--- config.mk ---
export PLATFORM = asap7
export DESIGN_NAME = dec_entry
export DESIGN_NICKNAME = d
export VERILOG_FILES = /design/src/rtl/dec_entry.sv
export SDC_FILE = /design/constraint.sdc
export NUM_CORES = 1
export LEC_CHECK = 0
export BUFFER_PORTS_ARGS = -buffer_cell BUFx2_ASAP7_75t_R
export CORE_ASPECT_RATIO = 1.1
export CORE_MARGIN = 1.5
export CORE_UTILIZATION = 65
export CORNER = BC
export CTS_BUF_LIST = BUFx8_ASAP7_75t_R
export CTS_CLUSTER_DIAMETER = 50
export DETAILED_ROUTE_END_ITERATION = 6
export PLACE_DENSITY = 0.88
export RECOVER_POWER = 100
export SETUP_SLACK_MARGIN = 5.0
export SLEW_MARGIN = 20
export SYNTH_ARGS = -nofsm -noshare
export SYNTH_HDL_FRONTEND = slang
export SYNTH_SLANG_ARGS = --single-unit
--- constraint.sdc ---
# times in ps, capacitances in fF
create_clock -name clk -period 615 [get_ports clk]
set_clock_uncertainty 10 [all_clocks]
set_input_delay 30.75 -clock clk [delete_from_list [all_inputs] [get_ports clk]]
set_output_delay 30.75 -clock clk [all_outputs]
set_load 2 [all_outputs]
--- src/rtl/dec_entry.sv ---
// Keypad decimal entry: collects signed decimal digits for display, then converts
// them on enter to a width-bit two's-complement operand with a range flag.
module dec_entry #(
    parameter int width  = 6,
    parameter int digits = 2
) (
    input  logic                  clk,
    input  logic                  rst,
    input  logic                  key_valid,
    input  logic [3:0]            key_code,
    output logic                  key_ready,
    output logic [4*digits-1:0]   bcd,
    output logic [3:0]            bcd_sgn,
    output logic [width-1:0]      bin,
    output logic                  bin_valid,
    output logic                  err
);

    localparam int ACC_W = $clog2(10**digits);
    localparam int CNT_W = $clog2(digits + 1);
    localparam int IDX_W = (digits > 1) ? $clog2(digits) : 1;
    localparam int CMP_W = ((ACC_W > width) ? ACC_W : width) + 1;
    localparam logic [CMP_W-1:0] POS_MAX = CMP_W'((2**(width-1)) - 1);
    localparam logic [CMP_W-1:0] NEG_MAX = CMP_W'(2**(width-1));

    typedef enum logic [1:0] {ENTRY, CONV, DONE} state_t;

    state_t               state, state_next;
    logic [CNT_W-1:0]     count, count_next;
    logic                 sign, sign_next;
    logic [4*digits-1:0]  digit_buf, digit_buf_next;
    logic [4*digits-1:0]  lat_buf, lat_buf_next;
    logic                 lat_sign, lat_sign_next;
    logic [ACC_W-1:0]     acc, acc_next;
    logic [IDX_W-1:0]     idx, idx_next;
    logic [width-1:0]     bin_next;
    logic                 err_next;

    logic [CMP_W-1:0]     acc_ext;
    logic [width-1:0]     acc_w;
    logic                 range_err;
    logic [width-1:0]     signed_val;

    // Unentered positions are blanked; an empty entry still shows a single zero.
    function automatic logic [4*digits-1:0] display(input logic [CNT_W-1:0] cnt,
                                                    input logic [4*digits-1:0] dbuf);
        logic [4*digits-1:0] d;
        d = '1;
        for (int i = 0; i < digits; i++) begin
            if (i < int'(cnt)) d[4*i +: 4] = dbuf[4*i +: 4];
        end
        if (cnt == '0) d[3:0] = 4'h0;
        return d;
    endfunction

    assign acc_ext    = CMP_W'(acc);
    assign acc_w      = width'(acc);
    assign range_err  = lat_sign ? (acc_ext > NEG_MAX) : (acc_ext > POS_MAX);
    assign signed_val = lat_sign ? ({width{1'b0}} - acc_w) : acc_w;

    always_ff @(posedge clk) begin
        if (rst) state <= ENTRY;
        else     state <= state_next;
    end

    always_comb begin
        state_next     = state;
        count_next     = count;
        sign_next      = sign;
        digit_buf_next = digit_buf;
        lat_buf_next   = lat_buf;
        lat_sign_next  = lat_sign;
        acc_next       = acc;
        idx_next       = idx;
        bin_next       = bin;
        err_next       = err;
        case (state)
            ENTRY: begin
                if (key_valid) begin
                    if (key_code <= 4'd9) begin
                        if (count < CNT_W'(digits)) begin
                            digit_buf_next      = digit_buf << 4;
                            digit_buf_next[3:0] = key_code;
                            count_next          = count + 1'b1;
                        end
                    end else begin
                        case (key_code)
                            4'hA: sign_next = ~sign;
                            4'hC: begin
                                count_next     = '0;
                                sign_next      = 1'b0;
                                digit_buf_next = '0;
                            end
                            4'hE: begin
                                lat_buf_next  = digit_buf;
                                lat_sign_next = sign;
                                acc_next      = '0;
                                idx_next      = '0;
                                state_next    = CONV;
                            end
                            default: ;
                        endcase
                    end
                end
            end
            CONV: begin
                // Multiply by ten as shift-and-add, consuming the top nibble each cycle.
                acc_next     = (acc << 3) + (acc << 1) + ACC_W'(lat_buf[4*digits-1 -: 4]);
                lat_buf_next = lat_buf << 4;
                idx_next     = idx + 1'b1;
                if (idx == IDX_W'(digits - 1)) state_next = DONE;
            end
            DONE: begin
                err_next       = range_err;
                bin_next       = range_err ? '0 : signed_val;
                count_next     = '0;
                sign_next      = 1'b0;
                digit_buf_next = '0;
                state_next     = ENTRY;
            end
            default: state_next = ENTRY;
        endcase
    end

    // Outputs are registered from the next-state values so they track state without lag.
    always_ff @(posedge clk) begin
        if (rst) begin
            count     <= '0;
            sign      <= 1'b0;
            digit_buf <= '0;
            lat_buf   <= '0;
            lat_sign  <= 1'b0;
            acc       <= '0;
            idx       <= '0;
            bin       <= '0;
            err       <= 1'b0;
            bin_valid <= 1'b0;
            key_ready <= 1'b1;
            bcd       <= display('0, '0);
            bcd_sgn   <= 4'hF;
        end else begin
            count     <= count_next;
            sign      <= sign_next;
            digit_buf <= digit_buf_next;
            lat_buf   <= lat_buf_next;
            lat_sign  <= lat_sign_next;
            acc       <= acc_next;
            idx       <= idx_next;
            bin       <= bin_next;
            err       <= err_next;
            bin_valid <= (state == DONE);
            key_ready <= (state_next == ENTRY);
            bcd       <= display(count_next, digit_buf_next);
            if (state_next == ENTRY) bcd_sgn <= sign_next ? 4'hA : 4'hF;
            else                     bcd_sgn <= lat_sign_next ? 4'hA : 4'hF;
        end
    end

endmodule

==> summary.md, run 1 <==
| Metric | Value |
|---|---|
| Setup TNS | 0 ps |
| Critical Path Fanout Max | 11 |
| Global-route wire length before repair | 950 um |
| TritonCTS clock tree | built |
| Total congestion overflow | 0 |
| Simple-Gate Fraction of Synth Area | 19.5% |
| Seq/Total Area, Yosys | 38.4% |
| Initial Util | 67.7% |
| Placed cell count | 339 |
| Final Core Density | 72.0% |
| Maximum vdd ir drop | 1.53 mV |
| Average wire per standard cell | 1.67 um |
| WL final | 575 um |
| Row Count | 28 |
| Synth-to-Final Area Change | 6.31% |
| Clock Path Buffers | 2 |
| Residual DRC | 0 |
| Leakage | 24.5 nW |
| Async set or reset register ratio after synthesis | 0% |
| Vias in the first global route | 2,131 |
| Post-Syn Area | 36.5 um^2 |
| Gpl congestion | 0.564 |
| Starting DRT DRC Count | 26 |
| Top Family by Delay on Critical Path | compound AO/OA/AOI/OAI gates |
| Max_slew headroom | 54.4% |
| Vias | 2,345 |
| Post-route cell area | 38.8 um^2 |
| CP endpoint kind | flip-flop |
| Tmin final | 261 ps |
| Period Utilization, post-route | 42.4% |
| Root buf cell | BUFx8 |
| CP required | 641 ps |
| Routed Antenna Nets | 0 |
| RSZ-0062 raised after global routing | false |
| Global routing usage on M2 | 14.5% |
| Post-CTS Setup Inserts | 0 |
| Max Fclk | 3830 MHz |
| Final setup vio count | 0 |
| Worst skew pair latency | 37 ps |
| Pre-CTS setup slack | 350 ps |
| Setup CP Type | reg2reg |
| WP data arrival | 287 ps |
| CP Cell Sequence | FAx1 > OA211x2 > AO32x1 > OR3x1 > AO32x1 |
| YS warnings | 1 |
| Multi-input logic area | 18.4 um^2 |
| Syn Inst Count | 280 |
| CP most frequent cell | AO32x1 |
| Port buffer count | 25 |
| Top Usage Layer GRT | M2 |
| Main combinational cell family by area after synthesis | compound AO/OA/AOI/OAI gates |
| Fraction of layout cells with a size suffix above 1 | 33.2% |
| Max-cap violation count | 0 |
| # hold bufs at CTS | 0 |
| M4 usage | 2.13% |
| Setup ws final | 354 ps |
| Commonest cells after routing, fill and taps aside | 48 x DFFHQNx1, 44 x INVx1, 25 x BUFx2, 18 x OA211x2, 16 x NOR2x1 |
| Pre-antenna DRT Iters | 4 |
| Final Hold Fails | 0 |
| Post-CTS sizing | 0 |
| # H-tree levels | 2 |
| Area after DPL | 37.8 um^2 |
| Die Y | 10.9 um |
| Min Hold Slack | 4.48 ps |
| Final #Nets | 299 |
| Largest area contributor in the netlist | DFFHQNx1 |
| Routing usage on M3 | 13.7% |
| Die area | 110 um^2 |
| Measured slew at the worst slew-check pin | 146 ps |
| Worst path buffer plus inverter count | 0 |
| Startpoint Class | flip-flop |
| Post-synthesis xor/xnor area fraction | 5.71% |
| Synth top area share | 38.4% |
| Post-synthesis compound-gate area fraction | 24.0% |
| Commonest non-fill, non-tap cell in the layout | DFFHQNx1 |
| Largest cells by area after synthesis | DFFHQNx1 38%, OA211x2 5.8%, INVx1 5.3% |
| Diodes inserted | 0 |
| Status | finished, final reports clean |
| Mean Syn Cell Area | 0.130 um^2 |
| Filler cells | 311 |
| Hold WC Path Type | in2reg |
| Flops & latches, synth | 48 |
| Post-layout total power | 223 uW |
| Power Density | 5740 nW/um^2 |
| Sink Count | 48 |
| Register area | 14.0 um^2 |
| Pins over their slew limit | 0 |
| Top FF cell, synth | DFFHQNx1 |
| Num ports | 28 |
| Adder-Cell Fraction of Synth Area | 1.12% |
| Drt via density | 6.80 |
| DPL Wire Length | 431 um |
| Critical-path top delay cell | FAx1 |
| Crit-path max cell delay | 72 ps |
| Post-synth cell types | 35 |
| Overall routing resource usage | 6.57% |
| Pin count of the biggest net entering global routing | 28 |
| Clock transition at the registers of the reported paths | 14 ps |
| CTS buffer count | 5 |
| Die width | 10.1 um |
| Core area | 53.9 um^2 |
| Cell Count, Final, Fillers Out | 345 |
final timing paths:
path	from	to	slack, ps	depth (start not counted)
setup / recovery	acc[0]$_SDFFE_PP0P_	acc[6]$_SDFFE_PP0P_	354	5
hold / removal	rst	idx$_SDFFE_PP0P_	4	2
setup reg to reg	acc[0]$_SDFFE_PP0P_	acc[6]$_SDFFE_PP0P_	354	5
hold reg to reg	lat_buf[4]$_SDFFE_PP0P_	acc[0]$_SDFFE_PP0P_	26	1
cell type report:
cell class | count | share of cell area (%)
multi-input cells | 164 | 47.4
flip-flops and latches | 48 | 36.1
inverters | 44 | 4.96
repair buffers | 25 | 4.70
well taps | 56 | 4.21
clock buffers | 5 | 2.25
tie cells | 2 | 0.225
clock inverters | 1 | 0.188
cells in the mapped netlist, types with 2 or more instances:
cell type	n
AND2x2	12
AND3x1	8
AND4x1	2
AND5x1	2
AO21x1	9
AO32x1	7
AOI211x1	2
AOI21x1	4
BUFx2	11
BUFx3	6
BUFx4f	2
BUFx6f	4
DFFHQNx1	48
FAx1	2
INVx1	44
NAND2x1	15
NAND3x1	3
NOR2x1	16
OA211x2	18
OA21x2	13
OA22x2	3
OAI21x1	5
OAI22x1	8
OR2x2	3
OR3x1	8
OR4x1	4
OR5x1	2
XNOR2x2	10
XOR2x2	3
cells by family (layout without fill, tap and decap cells):
| group | Yosys count | in the layout |
|---|---|---|
| XOR/XNOR | 13 | 13 |
| other | 1 | 2 |
| AND/OR/NAND/NOR | 76 | 76 |
| AO/OA/AOI/OAI | 73 | 73 |
| buffers and inverters | 67 | 75 |
| flip-flops | 48 | 48 |
| adder cells (fa/ha/maj) | 2 | 2 |
sequential cells by signal (all words and copies together) (netlist names), 2 cells and up:
signal / cells
bcd: 8
digit_buf: 8
lat_buf: 8
acc: 7
bin: 6
count: 2
state: 2
power by group:
part | internal (mW) | switching [mW] | leakage (nW) | total, mW
Combinational | 0.00972 | 0.0127 | 16.0 | 0.0225
Sequential | 0.122 | 0.00193 | 7.67 | 0.124
Clock | 0.0379 | 0.0383 | 0.810 | 0.0762
Total | 0.170 | 0.0529 | 24.5 | 0.223
routing by layer:
metal,vias up,wire length [um],share of wire (%)
M5,0,10,1.7
M2,1265,220,38
M4,18,50,8.7
M1,948,-,-
M6,0,0,0
M7,-,0,0
M3,114,294,51
Power figures use the tool's default switching activity.
==> run 2: changes to the inputs <==
CORE_UTILIZATION = 55   (was 65)
PLACE_DENSITY = 0.8   (was 0.88)
clock period = 230 ps   (was 615 ps; I/O delays follow)
==> run 2 against run 1 <==
Compared with the run above:
- sequential cell count unchanged
- highest routed layer unchanged
- die area up 13%
- sequential power rose to 2.7 times the previous value
- final cell count up 6.1%
- final area up 3.4%
- utilization down 9.9 points
==> summary.md, run 2 (synthesized netlist as in run 1, its figures left out) <==
| Metric | Value |
|---|---|
| Worst-case reg-to-reg path depth | 6 |
| Status | finished, final reports clean |
| Sequential share of power | 55.1% |
| Filler cells | 362 |
| Max_slew headroom | 78.2% |
| Leakage | 25.8 nW |
| Global routing usage on M2 | 12.0% |
| Pre-antenna DRT Iters | 3 |
| Setup TNS | 0 ps |
| Post-CTS sizing | 0 |
| Startpoint Class | flip-flop |
| CP endpoint kind | flip-flop |
| M2 wire length | 218 um |
| Routing usage on M3 | 13.8% |
| M3 wire len | 331 um |
| Clock power frac | 34.5% |
| Port buffer count | 25 |
| Critical Path Fanout Max | 10 |
| Worst Setup EP | bin[2]$_SDFFE_PP0P_ |
| Num ports | 28 |
| Root buf cell | BUFx8 |
| DPL Wire Length | 477 um |
| Commonest cells after routing, fill and taps aside | 47 x DFFHQNx1, 45 x INVx1, 33 x BUFx2, 18 x OA211x2, 16 x NOR2x1 |
| Routed Antenna Nets | 0 |
| WP data arrival | 240 ps |
| Hold WC Path Type | in2reg |
| Die width | 10.8 um |
| Initial Util | 56.5% |
| Synth-to-Final Area Change | 9.91% |
| # H-tree levels | 2 |
| Core area | 64.6 um^2 |
| Tmin final | 220 ps |
| Regs by FF count | bcd (8), digit_buf (8), lat_buf (8) |
| Worst skew pair latency | 37 ps |
| WL final | 602 um |
| Sw power | 143 uW |
| Vias | 2,356 |
| Clock Path Buffers | 2 |
| TritonCTS clock tree | built |
| Starting DRT DRC Count | 25 |
| Residual DRC | 0 |
| Power Density | 15,000 nW/um^2 |
| Period Utilization, post-route | 95.5% |
| Clock transition at the registers of the reported paths | 13 ps |
| Global-route wire length before repair | 984 um |
| Final setup vio count | 0 |
| Total congestion overflow | 0 |
| Fraction of layout cells with a size suffix above 1 | 36.5% |
| Drt via density | 6.44 |
| RR Endpoint | bin[2]$_SDFFE_PP0P_ |
| Die Y | 11.5 um |
| Pin count of the biggest net entering global routing | 22 |
| M4 usage | 1.96% |
| Final Hold Fails | 0 |
| Diodes inserted | 0 |
| Comb pwr share | 10.4% |
| Setup CP Type | reg2reg |
| Max-cap violation count | 0 |
| Internal power | 457 uW |
| RSZ-0062 raised after global routing | false |
| Vias in the first global route | 2,226 |
| Final #Nets | 312 |
| CP required | 250 ps |
| Pins over their slew limit | 0 |
| Overall routing resource usage | 6.12% |
| CTS buffer count | 5 |
| Gpl congestion | 0.560 |
| Maximum vdd ir drop | 3.89 mV |
| R2r startpoint | acc[0]$_SDFFE_PP0P_ |
| Measured slew at the worst slew-check pin | 69.9 ps |
| Post-route cell area | 40.1 um^2 |
| FF-to-FF setup slack | 10 ps |
| Sink Count | 48 |
| Net Sw Frac | 23.9% |
| Row Count | 31 |
| Critical path origin | acc[0]$_SDFFE_PP0P_ |
| Top Usage Layer GRT | M3 |
| Max Fclk | 4550 MHz |
| Area after DPL | 39.0 um^2 |
| Die area | 124 um^2 |
| Commonest non-fill, non-tap cell in the layout | DFFHQNx1 |
| Wire length on M4 | 39 um |
| Average wire per standard cell | 1.64 um |
==> run 2: cell types whose count changed in the layout (fill, tap and decap cells not counted) <==
cell | previous run | this run
INVx2 | 0 | 1
DFFHQNx1 | 48 | 47
INVx1 | 44 | 45
DFFHQNx2 | 0 | 1
BUFx3 | 0 | 5
BUFx2 | 25 | 33
==> run 2: timing repair <==
action,in CTS,in global routing
hold endpoints to repair,9,0
setup buffers,0,0
hold buffers,3,0
==> run 2: metal layers <==
metal / vias up / share of wire, %
M1: 976 / -
M2: 1272 / 36
M3: 89 / 55
M4: 19 / 6.5
M5: 0 / 2.0
M6: 0 / 0
M7: - / 0
==> run 2: metrics by stage <==
stage | utilization, % | instances | setup WS [ps] | hold WS, ps | power (mW)
after floorplan | - | 281 | 5.39 | 15.2 | 0.398
after global placement | 60.3 | 355 | 12.1 | 25.9 | 0.402
after detailed placement | 60.3 | 355 | 9.04 | 25.9 | 0.403
after CTS | 62.3 | 366 | 14.1 | 8.19 | 0.605
after global routing | 62.1 | 366 | 6.09 | 9.42 | 0.616
final | 62.1 | 366 | 10.3 | 9.53 | 0.601
==> run 2: worst max-delay path: stages, from the launching register on <==
cell	delay (ps)
DFFHQNx1	45
BUFx2	30
AND5x1	37
AOI21x1	9
OR4x1	45
OAI22x1	16
AND2x2	17
==> run 2: worst min path at each step <==
stage | start | to | slack [ps] | cells after the start
3_5_place_dp | rst | state[0]$_SDFF_PP0_ | 26 | 2
6_report | key_code[3] | bcd[7]$_SDFF_PP1_ | 10 | 4
4_1_cts | key_code[3] | bcd[7]$_SDFF_PP1_ | 8 | 4
2_1_floorplan | rst | acc[5]$_SDFFE_PP0P_ | 15 | 2
5_1_grt | key_code[3] | bcd[7]$_SDFF_PP1_ | 9 | 4
3_3_place_gp | rst | idx$_SDFFE_PP0P_ | 26 | 2
==> run 2: power by group through the flow <==
| stage | Combinational, mW | Clock [mW] | Sequential [mW] |
|---|---|---|---|
| 2_1_floorplan | 0.0575 | 0 | 0.341 |
| 3_3_place_gp | 0.0611 | 0 | 0.341 |
| 3_5_place_dp | 0.0616 | 0 | 0.341 |
| 4_1_cts | 0.0628 | 0.211 | 0.331 |
| 5_1_grt | 0.0654 | 0.220 | 0.331 |
| 6_report | 0.0625 | 0.207 | 0.331 |
==> run 2: final cells by class <==
class / instances / area (um^2) / area share, %
Multi-Input combinational cell: 164 / 18.4 / 45.8
Timing Repair Buffer: 38 / 2.84 / 7.09
Clock inverter: 3 / 0.175 / 0.436
Clock buffer: 5 / 0.875 / 2.18
Sequential cell: 48 / 14.0 / 34.9
Inverter: 44 / 1.92 / 4.80
Tap cell: 62 / 1.81 / 4.51
Tie cell: 2 / 0.0875 / 0.218
==> run 3: changes to the inputs <==
ABC_AREA = 1   (was default)
CORE_UTILIZATION = 61   (was 55)
PLACE_DENSITY = 0.83   (was 0.8)
clock period = 228 ps   (was 230 ps; I/O delays follow)
==> run 3 against run 2 <==
Compared with the run above:
- maximum frequency increased by 6.2%
- non-clock buffer count shrank 5
- die area down 3.3%
==> summary.md, run 3 <==
| Metric | Value |
|---|---|
| Post-synth cell types | 31 |
| Port buffer count | 25 |
| Clock Path Buffers | 2 |
| Overall routing resource usage | 6.76% |
| Final #Nets | 346 |
| Startpoint Class | flip-flop |
| Mean Syn Cell Area | 0.124 um^2 |
| CP required | 243 ps |
| Power Density | 15,400 nW/um^2 |
| Starting DRT DRC Count | 35 |
| Sink Count | 48 |
| Setup TNS | 0 ps |
| Regs by FF count | bcd (8), digit_buf (8), lat_buf (8) |
| Commonest cells after routing, fill and taps aside | 50 x INVx1, 48 x DFFHQNx1, 36 x NOR2x1, 30 x NAND2x1, 27 x BUFx2 |
| Seq/Total Area, Yosys | 36.2% |
| Status | finished, final reports clean |
| CTS buffer count | 5 |
| TritonCTS clock tree | built |
| Setup CP Type | reg2reg |
| Tmin final | 207 ps |
| WL final | 614 um |
| Clock transition at the registers of the reported paths | 16 ps |
| Pre-CTS setup slack | 26.1 ps |
| Core area | 61.2 um^2 |
| Pins over their slew limit | 0 |
| M3 wire len | 335 um |
| Synth top cells by count | 49 x INVx1, 48 x DFFHQNx1, 35 x NOR2x1, 27 x NAND2x1, 22 x AO21x1 |
| Residual DRC | 0 |
| Worst skew pair latency | 39 ps |
| Average wire per standard cell | 1.54 um |
| Leakage | 26.1 nW |
| Max Fclk | 4830 MHz |
| Top Usage Layer GRT | M3 |
| Filler cells | 352 |
| Drt via density | 6.11 |
| Global routing usage on M2 | 13.6% |
| Critical Path Fanout Max | 3 |
| Post-Syn Area | 38.7 um^2 |
| Top FF cell, synth | DFFHQNx1 |
| Routed Antenna Nets | 0 |
| Largest cells by area after synthesis | DFFHQNx1 36%, NOR2x1 7.9%, AOI21x1 6.3% |
| Hold WC Path Type | in2reg |
| WP data arrival | 222 ps |
| Die Y | 11.4 um |
| M2 wire length | 228 um |
| Pre-antenna DRT Iters | 2 |
| YS warnings | 1 |
| Vias in the first global route | 2,348 |
| Routing usage on M3 | 15.0% |
| # H-tree levels | 2 |
| Synth-to-Final Area Change | 10.1% |
| Commonest non-fill, non-tap cell in the layout | INVx1 |
| Period Utilization, post-route | 90.7% |
| Post-CTS sizing | 0 |
| Diodes inserted | 0 |
| Pin count of the biggest net entering global routing | 19 |
| Largest area contributor in the netlist | DFFHQNx1 |
| Measured slew at the worst slew-check pin | 82.2 ps |
| Most instantiated library cell after synthesis | INVx1 |
| Syn Inst Count | 312 |
| M4 usage | 2.13% |
| Initial Util | 63.1% |
| Root buf cell | BUFx8 |
| Max-cap violation count | 0 |
| Total congestion overflow | 0 |
| Die width | 10.6 um |
| Area after DPL | 41.5 um^2 |
| Global-route wire length before repair | 1040 um |
| Async set or reset register ratio after synthesis | 0% |
| RSZ-0062 raised after global routing | false |
| Max_slew headroom | 74.3% |
| Vias | 2,433 |
| Final setup vio count | 0 |
| Fraction of layout cells with a size suffix above 1 | 23.7% |
| DPL Wire Length | 487 um |
| Flops & latches, synth | 48 |
| CP endpoint kind | flip-flop |
| Num ports | 28 |
| Final Hold Fails | 0 |
| Post-route cell area | 42.6 um^2 |
| Maximum vdd ir drop | 6.14 mV |
| Gpl congestion | 0.539 |
| Row Count | 30 |
| Synth top area share | 36.2% |
| Die area | 120 um^2 |
| Setup ws final | 21.1 ps |
| Post-layout total power | 657 uW |
| Wire length on M4 | 36 um |
[run 3: final timing paths]
check / from / cells past startpoint / end / slack (ps)
worst max-delay path: acc[0]$_SDFFE_PP0P_ / 7 / acc[5]$_SDFFE_PP0P_ / 21
worst min-delay path: key_code[3] / 5 / digit_buf[3]$_SDFF_PP0_ / 3
worst max register to register: acc[0]$_SDFFE_PP0P_ / 7 / acc[5]$_SDFFE_PP0P_ / 21
worst min register to register: lat_buf[4]$_SDFFE_PP0P_ / 1 / acc[0]$_SDFFE_PP0P_ / 27
[run 3: cell type report]
class                      count  area (um^2)  share of cell area, %
sequential                    48         14.0                   32.9
timing repair buffer          33         2.49                   5.85
tie                            2       0.0875                  0.205
clock inverter                 3        0.467                   1.10
inverter                      54         2.42                   5.68
clock buffer                   5        0.875                   2.05
multi-input combinational    193         20.5                   48.1
tap                           60         1.75                   4.11
[run 3: stage by stage]
step | utilization, % | instances | hold WS [ps]
after floorplan | - | 313 | 12.1
after global placement | 67.8 | 389 | 26.0
after detailed placement | 67.8 | 389 | 27.7
after CTS | 70.1 | 398 | 2.91
after global routing | 69.5 | 398 | 4.05
final | 69.5 | 398 | 2.68
[run 3: kinds of logic (layout without fill, tap and decap cells)]
logic type	Yosys count	in the layout	share of synthesized area [%]
AND/OR/NAND/NOR	102	102	25.5
AO/OA/AOI/OAI	78	78	22.6
buffers and inverters	70	95	9.92
flip-flops	48	48	36.2
XOR/XNOR	11	11	4.60
adder cells (fa/ha/maj)	2	2	1.06
other	1	2	0.113
[run 3: repair_timing]
item,CTS,global route
hold buffers,1,0
hold endpoints to repair,10,0
setup buffers,0,0
[run 3: critical path: stages, from the launching register on]
cell and delay [ps]:
DFFHQNx1 46, FAx1 46, INVx1 16, OR2x2 22, FAx1 16, INVx1 12
AO21x1 18, OAI22x1 8
[run 3: power breakdown]
| group | total, mW | switching (mW) | internal [mW] |
|---|---|---|---|
| Clock | 0.226 | 0.118 | 0.109 |
| Sequential | 0.342 | 0.00938 | 0.333 |
| Combinational | 0.0877 | 0.0541 | 0.0337 |
| Total | 0.657 | 0.181 | 0.475 |
[run 3: per-layer routing]
metal,part of all wire [%],vias to the layer above
M7,0,-
M6,0,0
M5,2.1,0
M4,5.9,19
M3,55,77
M2,37,1313
M1,-,1024
